Note: the PDK is modified. The flow below ran on ASAP7 with modified .lib files, in which the cells' delays, pin capacitances and power were randomly rescaled. The results are therefore not those of the original ASAP7. The other PDK files (.lef, .gds, wire RC) are unchanged.

--- src/rtl/exp_batch_ctrl.sv ---
// exp_batch_ctrl: batch sequencer driving the exponential datapath wrapper.
// Optional build macro EXP_TIMEOUT_EN adds a WAIT watchdog and sticky err port.
module exp_batch_ctrl #(
  parameter int ADDR_W      = 3,
  parameter int NUM_SAMPLES = 8,
  parameter int SH_STEPS    = 2,
  parameter int TIMEOUT_CYC = 255
) (
  input  logic              clk,
  input  logic              rst,
  input  logic              go,
  input  logic              dpDone,
  output logic              ld,
  output logic              shEn,
  output logic              uiRegLd,
  output logic              start,
  output logic [ADDR_W-1:0] rdAddr,
  output logic [ADDR_W-1:0] wrAddr,
  output logic              wrEn,
  output logic              busy,
`ifdef EXP_TIMEOUT_EN
  output logic              err,
`endif
  output logic              allDone
);

  typedef enum logic [2:0] {
    S_IDLE,
    S_LOAD,
    S_SHIFT,
    S_START,
    S_WAIT,
    S_WRITE,
    S_FIN
  } state_t;

  localparam logic [ADDR_W-1:0] IDX_LAST =
    ADDR_W'(NUM_SAMPLES - 1);
  localparam logic [3:0] SH_LAST =
    4'((SH_STEPS > 0) ? SH_STEPS - 1 : 0);

  state_t            state;
  logic [ADDR_W-1:0] idx;
  logic [3:0]        sh_cnt;
  logic              dpDone_q;
  logic              dp_rise;

`ifdef EXP_TIMEOUT_EN
  localparam int WD_W =
    ($clog2(TIMEOUT_CYC + 1) > 8) ? $clog2(TIMEOUT_CYC + 1) : 8;
  localparam logic [WD_W-1:0] WD_LAST = WD_W'(TIMEOUT_CYC - 1);
  logic [WD_W-1:0] wdog;
`else
  // Without the watchdog TIMEOUT_CYC has no effect on the logic.
  if (TIMEOUT_CYC < 1) begin : g_timeout_unused
  end
`endif

  // Done is only honoured on its rising edge, so a level left high is ignored.
  assign dp_rise = dpDone & ~dpDone_q;
  assign rdAddr  = idx;
  assign busy    = (state != S_IDLE);

  // Sequencer state, counters and registered strobes.
  always_ff @(posedge clk) begin
    if (rst) begin
      state    <= S_IDLE;
      idx      <= '0;
      sh_cnt   <= '0;
      dpDone_q <= 1'b0;
      wrAddr   <= '0;
      ld       <= 1'b0;
      shEn     <= 1'b0;
      uiRegLd  <= 1'b0;
      start    <= 1'b0;
      wrEn     <= 1'b0;
      allDone  <= 1'b0;
`ifdef EXP_TIMEOUT_EN
      wdog     <= '0;
      err      <= 1'b0;
`endif
    end else begin
      dpDone_q <= dpDone;
      ld       <= 1'b0;
      shEn     <= 1'b0;
      uiRegLd  <= 1'b0;
      start    <= 1'b0;
      wrEn     <= 1'b0;
      allDone  <= 1'b0;
      unique case (state)
        S_IDLE: begin
          if (go) begin
            state   <= S_LOAD;
            idx     <= '0;
            ld      <= 1'b1;
            uiRegLd <= 1'b1;
`ifdef EXP_TIMEOUT_EN
            err     <= 1'b0;
`endif
          end
        end
        S_LOAD: begin
          if (SH_STEPS == 0) begin
            state <= S_START;
            start <= 1'b1;
          end else begin
            state  <= S_SHIFT;
            shEn   <= 1'b1;
            sh_cnt <= '0;
          end
        end
        S_SHIFT: begin
          if (sh_cnt == SH_LAST) begin
            state <= S_START;
            start <= 1'b1;
          end else begin
            sh_cnt <= sh_cnt + 4'd1;
            shEn   <= 1'b1;
          end
        end
        S_START: begin
          state <= S_WAIT;
`ifdef EXP_TIMEOUT_EN
          wdog  <= '0;
`endif
        end
        S_WAIT: begin
          if (dp_rise) begin
            state  <= S_WRITE;
            wrEn   <= 1'b1;
            wrAddr <= idx;
          end
`ifdef EXP_TIMEOUT_EN
          // Forced write keeps the address sequence aligned.
          else if (wdog == WD_LAST) begin
            state  <= S_WRITE;
            wrEn   <= 1'b1;
            wrAddr <= idx;
            err    <= 1'b1;
          end else begin
            wdog <= wdog + 1'b1;
          end
`endif
        end
        S_WRITE: begin
          if (idx == IDX_LAST) begin
            state   <= S_FIN;
            allDone <= 1'b1;
          end else begin
            state   <= S_LOAD;
            idx     <= idx + 1'b1;
            ld      <= 1'b1;
            uiRegLd <= 1'b1;
          end
        end
        S_FIN: begin
          state <= S_IDLE;
          idx   <= '0;
        end
        default: state <= S_IDLE;
      endcase
    end
  end

endmodule
--- config.mk ---
export PLATFORM = asap7
export DESIGN_NAME = exp_batch_ctrl
export DESIGN_NICKNAME = d
export VERILOG_FILES = /design/src/rtl/exp_batch_ctrl.sv
export SDC_FILE = /design/constraint.sdc
export NUM_CORES = 1
export LEC_CHECK = 0
export BC_NLDM_LIB_FILES = /design/modified/asap7sc7p5t_AO_RVT_FF_nldm_211120.lib /design/modified/asap7sc7p5t_INVBUF_RVT_FF_nldm_220122.lib /design/modified/asap7sc7p5t_OA_RVT_FF_nldm_211120.lib /design/modified/asap7sc7p5t_SIMPLE_RVT_FF_nldm_211120.lib /design/modified/asap7sc7p5t_SEQ_RVT_FF_nldm_220123.lib
export BUFFER_PORTS_ARGS = -buffer_cell BUFx2_ASAP7_75t_R
export CORE_MARGIN = 1
export CORE_UTILIZATION = 50
export CORNER = BC
export DETAILED_ROUTE_END_ITERATION = 8
export PLACE_DENSITY = 0.87
export SYNTH_ARGS = -nofsm -noshare
export SYNTH_HDL_FRONTEND = slang
export SYNTH_SLANG_ARGS = --single-unit
export TNS_END_PERCENT = 1
--- constraint.sdc ---
# times in ps, capacitances in fF
create_clock -name clk -period 145 [get_ports clk]
set_input_delay 36.25 -clock clk [delete_from_list [all_inputs] [get_ports clk]]
set_output_delay 36.25 -clock clk [all_outputs]
set_load 5 [all_outputs]
--- asap7_excerpts/config.mk ---
# From asap7/config.mk (excerpt)
# The design's config.mk overrides what is set with ?=.
export DONT_USE_CELLS          = *x1p*_ASAP7* *xp*_ASAP7*
export DONT_USE_CELLS          += SDF* ICG*
export PLACE_DENSITY ?= 0.60
export MIN_ROUTING_LAYER       ?= M2
export MIN_CLK_ROUTING_LAYER   ?= M4
export MAX_ROUTING_LAYER       ?= M7
--- asap7_excerpts/tech.lef ---
# From asap7/lef/asap7_tech_1x_201209.lef (excerpt)
LAYER M2
  TYPE ROUTING ;
  DIRECTION HORIZONTAL ;
  WIDTH 0.018 ;
  PITCH 0.045 0.036 ;
END M2
LAYER M3
  TYPE ROUTING ;
  DIRECTION VERTICAL ;
  PITCH 0.036 ;
  WIDTH 0.018 ;
END M3
LAYER M4
  TYPE ROUTING ;
  DIRECTION HORIZONTAL ;
  PITCH 0.048 ;
  WIDTH 0.024 ;
END M4
LAYER M5
  TYPE ROUTING ;
  DIRECTION VERTICAL ;
  PITCH 0.048 ;
  WIDTH 0.024 ;
END M5
LAYER M6
  TYPE ROUTING ;
  DIRECTION HORIZONTAL ;
  PITCH 0.064 ;
  WIDTH 0.032 ;
END M6
LAYER M7
  TYPE ROUTING ;
  DIRECTION VERTICAL ;
  PITCH 0.064 ;
  WIDTH 0.032 ;
  TYPE ROUTING ;
  DIRECTION VERTICAL ;
END M7
# From asap7/lef/asap7sc7p5t_28_R_1x_220121a.lef (excerpt)
SITE asap7sc7p5t
  CLASS CORE ;
  SIZE 0.054 BY 0.270 ;
END asap7sc7p5t
--- asap7_excerpts/setRC.tcl ---
# From asap7/setRC.tcl (excerpt)
# Resistance in kohm and capacitance in fF, per um of wire. Final timing uses extracted values instead.
set_layer_rc -layer M2 -resistance 4.62311E-02 -capacitance 1.84542E-01
set_layer_rc -layer M3 -resistance 3.63251E-02 -capacitance 1.53955E-01
set_layer_rc -layer M4 -resistance 2.03083E-02 -capacitance 1.89434E-01
set_layer_rc -layer M5 -resistance 1.93005E-02 -capacitance 1.71593E-01
set_layer_rc -layer M6 -resistance 1.18619E-02 -capacitance 1.76146E-01
set_layer_rc -layer M7 -resistance 1.25311E-02 -capacitance 1.47030E-01
set_wire_rc -signal -resistance 3.23151E-02 -capacitance 1.73323E-01
set_wire_rc -clock -resistance 5.13971E-02 -capacitance 1.44549E-01
--- asap7_excerpts/modified/cells.lib ---
/* Modified .lib (not the original ASAP7 values) */
/* An excerpt, not the whole library; the values are the modified ones that the flow read. It holds,
   for a selection of cell families, the type with the most total area after synthesis (run 1). Some
   cells of the worst setup path after synthesis (run 1) are included. Some of that path's arcs have
   their delay table, with only the index points near the path's slews and loads. The other tables
   are samples, cut to their first index points. All files have the units and conditions of the
   first. Everything else is left out. */
/* /design/modified/asap7sc7p5t_AO_RVT_FF_nldm_211120.lib (modified) */
library (asap7sc7p5t_AO_RVT_FF_nldm_211120) {
  delay_model : table_lookup;
  capacitive_load_unit (1,ff);
  leakage_power_unit : "1pW";
  time_unit : "1ps";
  voltage_unit : "1V";
  input_threshold_pct_fall : 50;
  input_threshold_pct_rise : 50;
  nom_voltage : 0.77;
  output_threshold_pct_fall : 50;
  output_threshold_pct_rise : 50;
  slew_lower_threshold_pct_fall : 10;
  slew_lower_threshold_pct_rise : 10;
  slew_upper_threshold_pct_fall : 90;
  slew_upper_threshold_pct_rise : 90;
  lu_table_template (delay_template_7x7_x1) {
    variable_1 : input_net_transition;
    variable_2 : total_output_net_capacitance;
  }
  cell (AOI21x1_ASAP7_75t_R) {
    area : 0.11664;
    leakage_power () {
      value : 71.0975;
    }
    pin (Y) {
      direction : output;
      function : "(!A1 * !B) + (!A2 * !B)";
      timing () {
        related_pin : "A1";
        timing_sense : negative_unate;
        timing_type : combinational;
        cell_rise (delay_template_7x7_x1) {
          index_1 ("5, 10, 20");
          index_2 ("0.36, 0.72, 1.44");
          values ( \
            "4.41642, 5.18323, 6.64427", \
            "5.11218, 5.96464, 7.45099", \
            "6.06409, 7.04565, 8.79808" \
          );
        }
      }
    }
    pin (A1) {
      direction : input;
      capacitance : 1.1778;
      rise_capacitance : 1.16212;
      fall_capacitance : 1.1778;
    }
    pin (A2) {
      direction : input;
      capacitance : 1.03528;
      rise_capacitance : 1.0344;
      fall_capacitance : 1.03528;
    }
    pin (B) {
      direction : input;
      capacitance : 1.17954;
      rise_capacitance : 1.17954;
      fall_capacitance : 1.17717;
    }
  }
}
/* /design/modified/asap7sc7p5t_INVBUF_RVT_FF_nldm_220122.lib (modified) */
library (asap7sc7p5t_INVBUF_RVT_FF_nldm_211120) {
  lu_table_template (delay_template_7x7_x1) {
    variable_1 : input_net_transition;
    variable_2 : total_output_net_capacitance;
  }
  cell (BUFx12f_ASAP7_75t_R) {
    area : 0.26244;
    pin (Y) {
      direction : output;
      function : "A";
      timing () {
        related_pin : "A";
        timing_sense : positive_unate;
        timing_type : combinational;
        cell_rise (delay_template_7x7_x1) {
          index_1 ("20, 40");
          index_2 ("5.76, 11.52, 23.04");
          values ( \
            "8.52028, 9.5337, 11.2756", \
            "10.3617, 11.3919, 13.1632" \
          );
        }
      }
    }
    pin (A) {
      direction : input;
      capacitance : 3.2782;
      rise_capacitance : 3.2782;
      fall_capacitance : 3.27211;
    }
  }
  cell (BUFx2_ASAP7_75t_R) {
    area : 0.0729;
    leakage_power () {
      value : 42.6195;
    }
    pin (Y) {
      direction : output;
      function : "A";
    }
    pin (A) {
      direction : input;
      capacitance : 0.727073;
      rise_capacitance : 0.727073;
      fall_capacitance : 0.72665;
    }
  }
  cell (INVx1_ASAP7_75t_R) {
    area : 0.04374;
    leakage_power () {
      value : 32.6162;
    }
    pin (Y) {
      direction : output;
      function : "!A";
    }
    pin (A) {
      direction : input;
      capacitance : 0.943528;
      rise_capacitance : 0.943476;
      fall_capacitance : 0.943528;
    }
  }
  cell (INVx6_ASAP7_75t_R) {
    area : 0.11664;
    pin (Y) {
      direction : output;
      function : "!A";
      timing () {
        related_pin : "A";
        timing_sense : negative_unate;
        timing_type : combinational;
        cell_fall (delay_template_7x7_x1) {
          index_1 ("5, 10");
          index_2 ("5.76, 11.52");
          values ( \
            "4.68071, 6.71557", \
            "5.842, 8.11277" \
          );
        }
      }
    }
    pin (A) {
      direction : input;
      capacitance : 5.33581;
      rise_capacitance : 5.33581;
      fall_capacitance : 5.33266;
    }
  }
}
/* /design/modified/asap7sc7p5t_OA_RVT_FF_nldm_211120.lib (modified) */
library (asap7sc7p5t_OA_RVT_FF_nldm_211120) {
  lu_table_template (delay_template_7x7_x1) {
    variable_1 : input_net_transition;
    variable_2 : total_output_net_capacitance;
  }
  power_lut_template (power_template_7x7_x1) {
    variable_1 : input_transition_time;
    variable_2 : total_output_net_capacitance;
  }
  cell (OA21x2_ASAP7_75t_R) {
    area : 0.10206;
    leakage_power () {
      value : 114.841;
    }
    pin (Y) {
      direction : output;
      function : "(A1 * B) + (A2 * B)";
      timing () {
        related_pin : "A1";
        timing_sense : positive_unate;
        timing_type : combinational;
        cell_rise (delay_template_7x7_x1) {
          index_1 ("5, 10, 20");
          index_2 ("1.44, 2.88");
          values ( \
            "8.36345, 9.71665", \
            "9.14494, 10.4985", \
            "10.6432, 11.9828" \
          );
        }
      }
      internal_power () {
        related_pin : "B";
        when : "(!A1 * A2)";
        rise_power (power_template_7x7_x1) {
          index_1 ("5, 10, 20");
          index_2 ("1.44, 2.88, 5.76");
          values ( \
            "0.15477, 0.161932, 0.169914", \
            "0.150564, 0.157251, 0.165657", \
            "0.147174, 0.151959, 0.154907" \
          );
        }
      }
    }
    pin (A1) {
      direction : input;
      capacitance : 0.853333;
      rise_capacitance : 0.841966;
      fall_capacitance : 0.853333;
    }
    pin (A2) {
      direction : input;
      capacitance : 0.894916;
      rise_capacitance : 0.894916;
      fall_capacitance : 0.894821;
    }
    pin (B) {
      direction : input;
      capacitance : 0.878123;
      rise_capacitance : 0.878123;
      fall_capacitance : 0.868368;
    }
  }
}
/* /design/modified/asap7sc7p5t_SIMPLE_RVT_FF_nldm_211120.lib (modified) */
library (asap7sc7p5t_SIMPLE_RVT_FF_nldm_250407) {
  lu_table_template (delay_template_7x7) {
    variable_1 : input_net_transition;
    variable_2 : total_output_net_capacitance;
  }
  power_lut_template (power_template_7x7) {
    variable_1 : input_transition_time;
    variable_2 : total_output_net_capacitance;
  }
  cell (AND2x2_ASAP7_75t_R) {
    area : 0.08748;
    cell_leakage_power : 61.231;
    leakage_power () {
      value : 61.231;
    }
    pin (Y) {
      direction : output;
      function : "(A * B)";
    }
    pin (A) {
      direction : input;
      capacitance : 0.656011;
      rise_capacitance : 0.656011;
      fall_capacitance : 0.642914;
    }
    pin (B) {
      direction : input;
      capacitance : 0.669333;
      rise_capacitance : 0.668321;
      fall_capacitance : 0.669333;
    }
  }
  cell (AND2x4_ASAP7_75t_R) {
    area : 0.1458;
    pin (Y) {
      direction : output;
      function : "(A * B)";
      timing () {
        related_pin : "B";
        timing_sense : positive_unate;
        timing_type : combinational;
        cell_rise (delay_template_7x7) {
          index_1 ("5, 10");
          index_2 ("2.88, 5.76");
          values ( \
            "8.99149, 10.5889", \
            "9.92403, 11.519" \
          );
        }
      }
    }
    pin (A) {
      direction : input;
      capacitance : 1.30882;
      rise_capacitance : 1.30882;
      fall_capacitance : 1.28259;
    }
    pin (B) {
      direction : input;
      capacitance : 1.26127;
      rise_capacitance : 1.25903;
      fall_capacitance : 1.26127;
    }
  }
  cell (NAND2x1_ASAP7_75t_R) {
    area : 0.08748;
    cell_leakage_power : 48.195;
    leakage_power () {
      value : 48.195;
    }
    pin (Y) {
      direction : output;
      function : "(!A) + (!B)";
      timing () {
        related_pin : "A";
        timing_sense : negative_unate;
        timing_type : combinational;
        cell_rise (delay_template_7x7) {
          index_1 ("5, 10, 20");
          index_2 ("0.72, 1.44, 2.88");
          values ( \
            "4.42032, 5.5616, 7.7801", \
            "5.35457, 6.50267, 8.73628", \
            "7.00775, 8.37381, 10.6955" \
          );
        }
      }
      internal_power () {
        related_pin : "B";
        rise_power (power_template_7x7) {
          index_1 ("5, 10");
          index_2 ("0.72, 1.44");
          values ( \
            "0.217553, 0.237856", \
            "0.198421, 0.216036" \
          );
        }
      }
    }
    pin (A) {
      direction : input;
      capacitance : 1.21925;
      rise_capacitance : 1.21925;
      fall_capacitance : 1.1812;
    }
    pin (B) {
      direction : input;
      capacitance : 1.22102;
      rise_capacitance : 1.2192;
      fall_capacitance : 1.22102;
    }
  }
  cell (NOR2x1_ASAP7_75t_R) {
    area : 0.08748;
    cell_leakage_power : 32.111;
    leakage_power () {
      value : 32.111;
    }
    pin (Y) {
      direction : output;
      function : "(!A * !B)";
      timing () {
        related_pin : "A";
        timing_sense : negative_unate;
        timing_type : combinational;
        cell_rise (delay_template_7x7) {
          index_1 ("5, 10");
          index_2 ("0.72, 1.44");
          values ( \
            "5.28561, 6.75721", \
            "6.23502, 7.75359" \
          );
        }
      }
    }
    pin (A) {
      direction : input;
      capacitance : 1.28554;
      rise_capacitance : 1.24225;
      fall_capacitance : 1.28554;
    }
    pin (B) {
      direction : input;
      capacitance : 1.30294;
      rise_capacitance : 1.30294;
      fall_capacitance : 1.30063;
    }
  }
  cell (OR2x2_ASAP7_75t_R) {
    area : 0.08748;
    pin (Y) {
      direction : output;
      function : "(A) + (B)";
      timing () {
        related_pin : "B";
        timing_sense : positive_unate;
        timing_type : combinational;
        cell_fall (delay_template_7x7) {
          index_1 ("5, 10, 20");
          index_2 ("1.44, 2.88");
          values ( \
            "13.3045, 15.3113", \
            "14.5269, 16.5372", \
            "17.0108, 19.0099" \
          );
        }
      }
    }
    pin (A) {
      direction : input;
      capacitance : 0.757837;
      rise_capacitance : 0.741195;
      fall_capacitance : 0.757837;
    }
    pin (B) {
      direction : input;
      capacitance : 0.755095;
      rise_capacitance : 0.755095;
      fall_capacitance : 0.754342;
    }
  }
  cell (OR3x1_ASAP7_75t_R) {
    area : 0.08748;
    cell_leakage_power : 42.956;
    leakage_power () {
      value : 42.956;
    }
    pin (Y) {
      direction : output;
      function : "(A) + (B) + (C)";
    }
    pin (A) {
      direction : input;
      capacitance : 0.862877;
      rise_capacitance : 0.862877;
      fall_capacitance : 0.861256;
    }
    pin (B) {
      direction : input;
      capacitance : 0.809407;
      rise_capacitance : 0.793927;
      fall_capacitance : 0.809407;
    }
    pin (C) {
      direction : input;
      capacitance : 0.853074;
      rise_capacitance : 0.835775;
      fall_capacitance : 0.853074;
    }
  }
  cell (XOR2x2_ASAP7_75t_R) {
    area : 0.16038;
    cell_leakage_power : 85.1688;
    leakage_power () {
      value : 85.1688;
    }
    pin (Y) {
      direction : output;
      function : "(A * !B) + (!A * B)";
      timing () {
        related_pin : "B";
        timing_sense : non_unate;
        timing_type : combinational;
        cell_rise (delay_template_7x7) {
          index_1 ("5, 10");
          index_2 ("1.44, 2.88, 5.76");
          values ( \
            "17.5797, 19.5171, 22.8326", \
            "18.7902, 20.7332, 24.0403" \
          );
        }
      }
    }
    pin (A) {
      direction : input;
      capacitance : 1.17507;
      rise_capacitance : 1.08409;
      fall_capacitance : 1.17507;
    }
    pin (B) {
      direction : input;
      capacitance : 1.27645;
      rise_capacitance : 1.27645;
      fall_capacitance : 1.26874;
    }
  }
}
/* /design/modified/asap7sc7p5t_SEQ_RVT_FF_nldm_220123.lib (modified) */
library (asap7sc7p5t_SEQ_RVT_FF_nldm_220123) {
  lu_table_template (delay_template_7x7) {
    variable_1 : input_net_transition;
    variable_2 : total_output_net_capacitance;
  }
  power_lut_template (passive_power_template_7x1) {
    variable_1 : input_transition_time;
  }
  cell (DFFHQNx1_ASAP7_75t_R) {
    area : 0.2916;
    leakage_power () {
      value : 91.9258;
    }
    pin (QN) {
      direction : output;
      function : "IQN";
      timing () {
        related_pin : "CLK";
        timing_sense : non_unate;
        timing_type : rising_edge;
        cell_rise (delay_template_7x7) {
          index_1 ("5, 10");
          index_2 ("2.88, 5.76, 11.52");
          values ( \
            "42.5329, 51.6495, 67.6078", \
            "44.0722, 53.2093, 69.1807" \
          );
        }
      }
    }
    pin (CLK) {
      direction : input;
      capacitance : 0.621192;
      rise_capacitance : 0.615764;
      fall_capacitance : 0.621192;
      internal_power () {
        when : "(!D * !QN)";
        fall_power (passive_power_template_7x1) {
          index_1 ("5, 10");
          values ( \
            "0.569352, 0.564756" \
          );
        }
      }
    }
    pin (D) {
      direction : input;
      capacitance : 0.739406;
      rise_capacitance : 0.739406;
      fall_capacitance : 0.736915;
    }
    ff (IQN,IQNN) {
      clocked_on : "CLK";
      next_state : "!D";
    }
  }
}
Results with the modified .lib:
The excerpt's cells in the synthesized netlist (run 1)
- instances and area (library cell ; count ; total area (um^2)):
    DFFHQNx1 ; 19 ; 5.540
    OA21x2 ; 8 ; 0.816
    NAND2x1 ; 9 ; 0.787
    OR3x1 ; 9 ; 0.787
    INVx1 ; 16 ; 0.700
    AND2x2 ; 6 ; 0.525
    BUFx2 ; 5 ; 0.364
    AOI21x1 ; 3 ; 0.350
    BUFx12f ; 1 ; 0.262
    NOR2x1 ; 3 ; 0.262
    OR2x2 ; 3 ; 0.262
    XOR2x2 ; 1 ; 0.160
    AND2x4 ; 1 ; 0.146
    INVx6 ; 1 ; 0.117
    types not in the excerpt (9) ; 22 ; 2.362
    total ; 107 ; 13.443

Cell delays on the worst setup path before layout (run 1)
No wires, ideal clock.
- kind: register to register
- clock arrival at the launching flip-flop: 0.0 ps
- arcs (library cell ; timing arc ; edges ; input transition (ps) ; fanout ; output load (fF) ; cell delay (ps) ; arrival at the output (ps)):
    DFFHQNx1 ; CLK -> QN ; rise -> rise ; 0.0 ; 1 ; 3.28 ; 42.3 ; 42.3
    BUFx12f ; A -> Y ; rise -> rise ; 28.1 ; 8 ; 12.40 ; 10.4 ; 52.7
    INVx6 ; A -> Y ; rise -> fall ; 6.2 ; 7 ; 5.49 ; 4.9 ; 57.5
    OR5x1 ; E -> Y ; fall -> fall ; 5.8 ; 2 ; 1.98 ; 30.1 ; 87.6
    OR2x2 ; B -> Y ; fall -> fall ; 14.9 ; 2 ; 1.97 ; 16.5 ; 104.1
    XOR2x2 ; B -> Y ; fall -> rise ; 7.8 ; 1 ; 1.26 ; 18.0 ; 122.2
    AND2x4 ; B -> Y ; rise -> rise ; 6.3 ; 1 ; 0.74 ; 8.0 ; 130.2
- arrival time: 130.2 ps
- required time: 130.3 ps
- setup slack: 0.1 ps

Results with the modified .lib:
==> results of run 1 <==
[report_power, final]
group          switching [mW]  internal (mW)  leakage (nW)
registers              0.0146          0.197          1.90
logic                   0.264          0.179          5.14
clock network          0.0705         0.0475        0.0852
[timing repair]
action | 4_1_cts | 5_1_grt
endpoints found under the setup margin | 0 | 1
setup buffers | 0 | 2
hold endpoints to repair | 0 | 0
[layout make-up]
| class | instances | area [um^2] | area share |
|---|---|---|---|
| clock buffer | 4 | 0.292 | 0.0178 |
| inverter | 17 | 0.816 | 0.0500 |
| multi-input combinational | 64 | 6.37 | 0.390 |
| sequential | 19 | 5.54 | 0.339 |
| tap | 36 | 1.05 | 0.0642 |
| timing repair buffer | 28 | 2.27 | 0.139 |
[flip-flops by register name, summed over array words and instances (netlist names)]
signal,count
state,3
rdAddr,3
shEn,1
wrAddr,3
start,1
dpDone_q,1
allDone,1
sh_cnt,4
uiRegLd,1
wrEn,1
[stage by stage]
stage,instance area (um^2),instances,power (mW)
after floorplan,13.4,107,0.574
after global placement,15.9,162,0.629
after detailed placement,15.9,162,0.634
after CTS,16.2,166,0.748
after global routing,16.3,168,0.798
final,16.3,168,0.773
[cells in the final DEF, fill, tap and decap left out, types with 4 or more instances in the layout]
master / netlist / layout
AND2x2: 6 / 6
AND3x1: 4 / 4
AND4x1: 4 / 4
BUFx2: 5 / 20
BUFx3: 1 / 11
DFFHQNx1: 19 / 19
INVx1: 16 / 16
NAND2x1: 9 / 9
OA211x2: 5 / 5
OA21x2: 8 / 8
OR3x1: 9 / 9
[routing by layer]
metal  wire length (um)  part of all wire  track usage  vias to the layer above
M7                    0                 0            0                        -
M4                   18             0.081       0.0189                       15
M6                    0                 0            0                        0
M5                   12             0.054       0.0360                        0
M2                   86              0.39        0.126                      497
M3                  104              0.47       0.0999                       44
M1                    -                 -            -                      400
[worst register-to-register path, stage delays in order (launching register included)]
cell      delay [ps]
DFFHQNx1          37
BUFx3             10
INVx6              6
OR5x1             31
OR2x2             17
XOR2x2            18
AND2x4             8
[logic make-up (layout without fill, tap and decap cells)]
kind of cell	Yosys count	in the layout
simple gates	40	40
buf+inv	24	49
compound gates	23	23
flops	19	19
xor+xnor	1	1
[worst max-delay path by stage]
stage | endpoint | slack [ps] | from
after floorplan | sh_cnt[3] | 0.1 | state[2]
after global placement | sh_cnt[3] | 8 | state[2]
after detailed placement | sh_cnt[3] | 6 | state[2]
after CTS | busy | 1 | state[0]
after global routing | busy | 0.5 | state[0]
final | busy | 3 | state[0]
==> impl_metrics.tcl, run 1 <==
set metrics [dict create \
    status "completed" \
    die_w_um 7.19 \
    synthSimpleGateAreaFrac 0.271 \
    layout.nets 137 \
    crit_family "flip-flops" \
    netlist_area_um2 13.4 \
    place_ws_ps 6.08 \
    grt_start_max_net_pins 11 \
    yosysWarningCount 1 \
    power.leakage_nw 7.12 \
    die_y_um 7.19 \
    synth_async_sr_flop_share 0 \
    dieArea_um2 51.6 \
    worst_setup_path_start_kind "flip-flop" \
    dp_hpwl_um 174 \
    crit_arrival_ps 106 \
    cp_slowest_cell "DFFHQNx1" \
    ir_drop_mv 18.2 \
    io_pins 17 \
    synthCells 107 \
    required_ps 109 \
    cts.clk_slew.worst_paths_ps 14 \
    grt_pass1_vias 893 \
    vias 956 \
    cp.buffers_inverters 2 \
    clockBufferDepth 2 \
    synth-compound-area-share 0.191 \
    wl_per_cell_um 1.32 \
    cts_sinks 19 \
    via_per_inst 5.69 \
    fin_skew_ps 1.35 \
    setup_violations 0 \
    cp-end-kind "output pin" \
    fin_setup_tns_ps 0 \
    cap_violations 0 \
    slew_headroom 0.894 \
    synth_area_per_cell_um2 0.126 \
    synth_seq_cells 19 \
    ant_nets 0 \
    start_util 0.539 \
    period_minus_slack_ps 142 \
    syn_nets 111 \
    reg2reg_depth 6 \
    synth_sequential_area_ratio 0.412 \
    timing.rr.start "state[2]" \
    slew_viol_final 0 \
    synth_top_area_cell "DFFHQNx1" \
    hp-start "dpDone" \
    crit_fanout 7 \
    max_stage_delay_ps 40 \
    fin_crit_sh 0.980 \
    synth_common_cells "19 x DFFHQNx1, 16 x INVx1, 9 x NAND2x1, 9 x OR3x1, 8 x OA21x2" \
    crit_cells 4 \
    wl_um 222 \
    cts.htree.levels 1 \
    reg2reg_to "sh_cnt[3]" \
    fp-row-count 18 \
    hp-class "in -> reg" \
    portBuffers 16 \
    synth_comb_area_leader "simple AND/OR/NAND/NOR gates" \
    grt-ovfl-total 0 \
    coreArea_um2 24.9 \
    hold_path_end "dpDone_q" \
    gr-usage-all-layers 0.0568 \
    synth_area_leaders "DFFHQNx1 41%, OA21x2 6.1%, NAND2x1 5.9%, OR3x1 5.9%, INVx1 5.2%" \
    cts_resized 0 \
    regToRegSetupSlack_ps 11 \
    crit_type "reg -> out" \
    worst_slew_pin_slew_ps 33.8 \
    clk_latency_ps 19 \
    fin_hold_ws_ps 18.7 \
    synthAdderAreaFrac 0 \
    cts_tree "built" \
    ctsRootBufferMaster "BUFx2" \
    hold_depth 2 \
    synth.most_common_cell "DFFHQNx1" \
    finalHoldViolations 0 \
    nFillCells 138 \
    drive_above_1_share 0.439 \
    synth_cell_types 23 \
    max_freq_ghz 7.04 \
    path_cells "BUFx3 -> NAND2x1 -> OR2x2 -> BUFx2" \
    place.gp.congestion 0.458 \
    drt-pass1-iter-count 2 \
    synth_ff_type "DFFHQNx1" \
    numCtsBuffers 3 \
    synth-xor-area-share 0.0119 \
    rsz0062_at_grt "false" \
    drc 0 \
    diodes 0 \
    setup_ws_ps 2.90 \
    yosys.area.top_type_share 0.412 \
    power.density_mw_per_mm2 47300 \
    hold_buffers 0 \
    drt_iter0_markers 54 \
    grt_pass1_wl_um 369 \
    postLayoutCoreUtil 0.656 \
    syn_to_final_growth_pct 21.6 \
]
Power figures use the tool's default switching activity.
==> run 2, diff against run 1 <==
--- a/config.mk
+++ b/config.mk
@@ -5,10 +5,11 @@
 export SDC_FILE = /design/constraint.sdc
 export NUM_CORES = 1
 export LEC_CHECK = 0
+export ABC_AREA = 1
 export BC_NLDM_LIB_FILES = /design/modified/asap7sc7p5t_AO_RVT_FF_nldm_211120.lib /design/modified/asap7sc7p5t_INVBUF_RVT_FF_nldm_220122.lib /design/modified/asap7sc7p5t_OA_RVT_FF_nldm_211120.lib /design/modified/asap7sc7p5t_SIMPLE_RVT_FF_nldm_211120.lib /design/modified/asap7sc7p5t_SEQ_RVT_FF_nldm_220123.lib
 export BUFFER_PORTS_ARGS = -buffer_cell BUFx2_ASAP7_75t_R
 export CORE_MARGIN = 1
-export CORE_UTILIZATION = 50
+export CORE_UTILIZATION = 51
 export CORNER = BC
 export DETAILED_ROUTE_END_ITERATION = 8
 export PLACE_DENSITY = 0.87
Results with the modified .lib:
==> run 2 against run 1 <==
  * Total power decreased by 31%
  * Fmax increased by 0.66%
  * Die area increased by 12%
  * Global-route usage decreased by 0.43 points
  * Worst setup slack improved by 0.93 ps
  * Via count increased by 3.7%
  * Highest routed layer unchanged
  * Critical endpoint is now rdAddr[0]
  * Wire length increased by 2.3%
  * Sequential power decreased by 13%
  * First-iteration DRC count decreased by 54%
  * Critical path depth decreased by 2
  * Synthesized cell count increased by 15%
  * Cell count increased by 8.9%
==> impl_metrics.tcl, run 2 <==
set metrics [dict create \
    status "completed" \
    die_y_um 7.61 \
    cts_sinks 19 \
    cp-end-kind "output pin" \
    power.density_mw_per_mm2 28400 \
    grt_start_max_net_pins 11 \
    syn_to_final_growth_pct 16.4 \
    slew_viol_final 0 \
    synthCells 123 \
    p_clk_frac 0.225 \
    hp-class "in -> reg" \
    seqCellArea_um2 5.57 \
    power_frac_comb 0.428 \
    worst_slew_pin_slew_ps 50.3 \
    synth.most_common_cell "DFFHQNx1" \
    clk_latency_ps 19 \
    max_freq_ghz 7.08 \
    required_ps 109 \
    finalHoldViolations 0 \
    postLayoutCoreUtil 0.621 \
    start_util 0.533 \
    clockBufferDepth 2 \
    crit_fanout 4 \
    drive_above_1_share 0.399 \
    p_sw_mw 0.236 \
    path_cells "INVx1 -> BUFx2" \
    fin_skew_ps 1.94 \
    ctsRootBufferMaster "BUFx2" \
    pwr-share-seq 0.347 \
    m4_length_um 16 \
    synth_area_per_cell_um2 0.130 \
    cts.htree.levels 1 \
    timing.rr.start "sh_cnt[0]" \
    synth_cell_types 23 \
    drt-pass1-iter-count 2 \
    dieArea_um2 57.8 \
    via_per_inst 5.42 \
    multi_input_area_um2 8.94 \
    coreArea_um2 30.0 \
    diodes 0 \
    ant_nets 0 \
    wl_m2_um 92 \
    synth_area_leaders "DFFHQNx1 35%, AOI21x1 8.7%, NAND2x1 6.6%, OAI21x1 6.6%, NOR2x1 5.5%" \
    synth_sequential_area_ratio 0.346 \
    wl_m3_um 108 \
    grt_pass1_vias 916 \
    synth_async_sr_flop_share 0 \
    netlist_area_um2 16.0 \
    hp-start "dpDone" \
    drc 0 \
    fp-row-count 20 \
    cts_setup_buffers 0 \
    synth_seq_cells 19 \
    cp_slowest_cell "DFFHQNx2" \
    place_ws_ps 23.1 \
    cts_tree "built" \
    largest_reg_flops 4 \
    crit_path_start "rdAddr[0]" \
    drt_iter0_markers 25 \
    slew_headroom 0.843 \
    crit_arrival_ps 105 \
    yosysWarningCount 1 \
    synth_ff_type "DFFHQNx1" \
    hold_buffers 0 \
    max_stage_delay_ps 54 \
    layout.nets 148 \
    gr-usage-all-layers 0.0525 \
    synth_common_cells "19 x DFFHQNx1, 15 x INVx1, 12 x AOI21x1, 12 x NAND2x1, 10 x NOR2x1" \
    io_pins 17 \
    wl_per_cell_um 1.24 \
    top_register "sh_cnt" \
    syn_nets 127 \
    setup_ws_ps 3.83 \
    setup_violations 0 \
    dp_hpwl_um 185 \
    cts.clk_slew.worst_paths_ps 14 \
    portBuffers 16 \
    fin_crit_sh 0.974 \
    yosys.area.top_type_share 0.346 \
    vias 991 \
    fin_setup_tns_ps 0 \
    crit_type "reg -> out" \
    switching_share 0.446 \
    period_minus_slack_ps 141 \
    power.leakage_nw 8.13 \
    cts_resized 0 \
    ir_drop_mv 14.4 \
    wl_um 227 \
    cap_violations 0 \
    worst_setup_path_start_kind "flip-flop" \
    nFillCells 145 \
    p_int_mw 0.293 \
    numCtsBuffers 3 \
    synth_top_area_cell "DFFHQNx1" \
    rsz0062_at_grt "false" \
    die_w_um 7.61 \
    layout_common_cells "20 x BUFx2, 17 x DFFHQNx1, 15 x INVx1" \
    grt-ovfl-total 0 \
    final_common_cell "BUFx2" \
    place.gp.congestion 0.467 \
    grt_pass1_wl_um 381 \
]
-- run 2: cell types whose count changed after synthesis, moves of 3 or more --
cell,previous run,this run
AO21x1,3,0
OAI21x1,2,9
AOI21x1,3,12
BUFx2,5,2
OR3x1,9,0
OR2x2,3,0
NAND3x1,0,5
NAND2x1,9,12
INVx2,0,3
NOR2x1,3,10
AND4x1,4,0
OA211x2,5,0
-- run 2: final cells by class --
cell class                      count  area share
Tap cell                           40      0.0625
Timing Repair Buffer               20      0.0813
Sequential cell                    19       0.299
Inverter                           22      0.0625
Clock buffer                        4      0.0156
Multi-Input combinational cell     78       0.479
-- run 2: path summary, 6_finish.rpt --
check	depth (start not counted)	end	slack, ps
max	2	rdAddr[0]	4
min	2	dpDone_q	19
max reg2reg	6	sh_cnt[0]	25
min reg2reg	2	wrAddr[2]	40
-- run 2: cell families (layout without fill, tap and decap cells) --
group           Yosys count  in the layout  share of synthesized area
flops                    19             19                      0.346
xor+xnor                  3              3                     0.0300
simple gates             48             48                      0.337
compound gates           27             27                      0.191
buf+inv                  26             46                     0.0965
-- run 2: metal layers --
layer / vias up / part of all wire / GRT usage
M3: 37 / 0.48 / 0.0945
M2: 520 / 0.41 / 0.119
M4: 13 / 0.070 / 0.0200
M7: - / 0 / 0
M6: 0 / 0 / 0
M5: 0 / 0.040 / 0.0269
M1: 421 / - / -
-- run 2: critical path: cells and delay by family (launching register included) --
family	cells	cell delay, ps
flip-flops	1	54
buffers and inverters	2	31
-- run 2: power by group through the flow --
| stage | sequential (mW) | combinational, mW | clock (mW) |
|---|---|---|---|
| after floorplan | 0.201 | 0.181 | 0 |
| after global placement | 0.189 | 0.226 | 0 |
| after detailed placement | 0.189 | 0.227 | 0 |
| after CTS | 0.184 | 0.228 | 0.121 |
| after global routing | 0.184 | 0.234 | 0.126 |
| final | 0.184 | 0.226 | 0.119 |
-- run 2: stage by stage --
| step | cells | power [mW] | area, um^2 | hold WS, ps |
|---|---|---|---|---|
| after floorplan | 123 | 0.382 | 16.0 | 34.4 |
| after CTS | 183 | 0.532 | 18.6 | 18.6 |
| after global placement | 179 | 0.415 | 18.3 | 39.7 |
| after global routing | 183 | 0.544 | 18.6 | 18.0 |
| final | 183 | 0.529 | 18.6 | 18.8 |
| after detailed placement | 179 | 0.416 | 18.3 | 40.1 |
==> run 3, diff against run 2 <==
--- a/config.mk
+++ b/config.mk
@@ -5,11 +5,10 @@
 export SDC_FILE = /design/constraint.sdc
 export NUM_CORES = 1
 export LEC_CHECK = 0
-export ABC_AREA = 1
 export BC_NLDM_LIB_FILES = /design/modified/asap7sc7p5t_AO_RVT_FF_nldm_211120.lib /design/modified/asap7sc7p5t_INVBUF_RVT_FF_nldm_220122.lib /design/modified/asap7sc7p5t_OA_RVT_FF_nldm_211120.lib /design/modified/asap7sc7p5t_SIMPLE_RVT_FF_nldm_211120.lib /design/modified/asap7sc7p5t_SEQ_RVT_FF_nldm_220123.lib
 export BUFFER_PORTS_ARGS = -buffer_cell BUFx2_ASAP7_75t_R
 export CORE_MARGIN = 1
-export CORE_UTILIZATION = 51
+export CORE_UTILIZATION = 50
 export CORNER = BC
 export DETAILED_ROUTE_END_ITERATION = 8
 export PLACE_DENSITY = 0.87
==> constraint.sdc (replaced) <==
# times in ps, capacitances in fF
create_clock -name clk -period 145 [get_ports clk]
set_input_delay 21.75 -clock clk [delete_from_list [all_inputs] [get_ports clk]]
set_output_delay 21.75 -clock clk [all_outputs]
set_load 5 [all_outputs]
Results with the modified .lib:
==> run 3 against run 2 <==
  * Hold slack worse by 14 ps
  * Sequential share of layout area is 4.4 points higher
  * Combinational power is 85% higher
  * First-iteration DRC count is 4.0% higher
  * Utilization is 2.8 points higher
  * Die area is 11% lower
  * Fmax is 5.0% higher
  * Critical path type is now reg -> reg
  * Critical endpoint is now sh_cnt[3]
  * Largest cell class unchanged
  * Highest routed layer unchanged
==> impl_metrics.tcl, run 3 (synthesis results as in run 1) <==
set metrics [dict create \
    fin_crit_sh 0.927 \
    crit_fanout 7 \
    drive_above_1_share 0.431 \
    slew_headroom 0.895 \
    dieArea_um2 51.6 \
    setup_violations 0 \
    die_w_um 7.19 \
    start_util 0.539 \
    wl_um 219 \
    period_minus_slack_ps 134 \
    busiest_layer "M2" \
    grt_pass1_wl_um 364 \
    seqCellArea_um2 5.54 \
    cts_resized 0 \
    instances_no_fill 166 \
    multi_input_area_um2 6.37 \
    fin_skew_ps 1.77 \
    wl_per_cell_um 1.32 \
    status "completed" \
    grt_start_max_net_pins 11 \
    max_freq_ghz 7.44 \
    ant_nets 0 \
    die_y_um 7.19 \
    worst_setup_path_start_kind "flip-flop" \
    dp_hpwl_um 178 \
    portBuffers 16 \
    clk_latency_ps 19 \
    crit_type "reg -> reg" \
    drc 0 \
    largest_reg_flops 4 \
    p_total_mw 0.747 \
    cts.clk_slew.worst_paths_ps 15 \
    rsz0062_at_grt "false" \
    final_common_cell "BUFx2" \
    cp-end-kind "flip-flop" \
    cts_sinks 19 \
    cap_violations 0 \
    fin_setup_tns_ps 0 \
    ctsRootBufferMaster "BUFx2" \
    cts.htree.levels 1 \
    layout.nets 135 \
    layout_common_cells "20 x BUFx2, 19 x DFFHQNx1, 16 x INVx1" \
    drt-pass1-iter-count 2 \
    numCtsBuffers 3 \
    ir_drop_mv 21.0 \
    grt-ovfl-total 0 \
    finalHoldViolations 0 \
    setup_ws_ps 10.5 \
    gr-usage-all-layers 0.0556 \
    m4_usage 0.0156 \
    placed_cells 162 \
    vias 976 \
    worst_slew_pin_slew_ps 33.4 \
    grt_pass1_vias 929 \
    cts_setup_buffers 0 \
    postLayoutCoreUtil 0.649 \
    postLayoutCellArea_um2 16.2 \
    fp-row-count 18 \
    io_pins 17 \
    power.leakage_nw 7.04 \
    diodes 0 \
    top_register "sh_cnt" \
    use_m2 0.118 \
    syn_to_final_growth_pct 20.3 \
    clockBufferDepth 2 \
    nFillCells 142 \
    drt_iter0_markers 26 \
    power.density_mw_per_mm2 46200 \
    hold_buffers 0 \
    cts_tree "built" \
    place_ws_ps 6.17 \
    via_per_inst 5.88 \
    coreArea_um2 24.9 \
    hp-class "in -> reg" \
    fin_hold_ws_ps 4.43 \
    dpl_cell_area_um2 15.9 \
    slew_viol_final 0 \
    crit_arrival_ps 148 \
    place.gp.congestion 0.459 \
    m3_usage 0.106 \
    required_ps 158 \
]
## run 3: final timing paths
check / to / from / depth (start not counted) / slack [ps]
setup / recovery: sh_cnt[3] / state[2] / 6 / 11
hold / removal: dpDone_q / dpDone / 2 / 4
setup reg to reg: sh_cnt[3] / state[2] / 6 / 11
hold reg to reg: wrAddr[1] / wrAddr[1] / 2 / 43
## run 3: power by group
| group | internal, mW | switching [mW] |
|---|---|---|
| Sequential | 0.197 | 0.0147 |
| Clock | 0.0475 | 0.0696 |
| Combinational | 0.160 | 0.258 |
| Total | 0.404 | 0.342 |
## run 3: area by class of cell
type                    instances  share of cell area
multi-input cells              64               0.394
flip-flops and latches         19               0.343
well taps                      36              0.0649
clock buffers                   4              0.0180
repair buffers                 26               0.130
inverters                      17              0.0505
## run 3: worst max-delay path: stages, from the launching register on
cell and delay [ps]:
DFFHQNx1 38, BUFx3 10, INVx6 5, OR5x1 31, OR2x2 17, XOR2x2 18, AND2x4 8
## run 3: routing by layer
metal	wire length (um)	share of wire	up-vias
M5	11	0.050	0
M6	0	0	0
M7	0	0	-
M1	-	-	396
M2	87	0.40	516
M4	17	0.078	13
M3	103	0.47	51
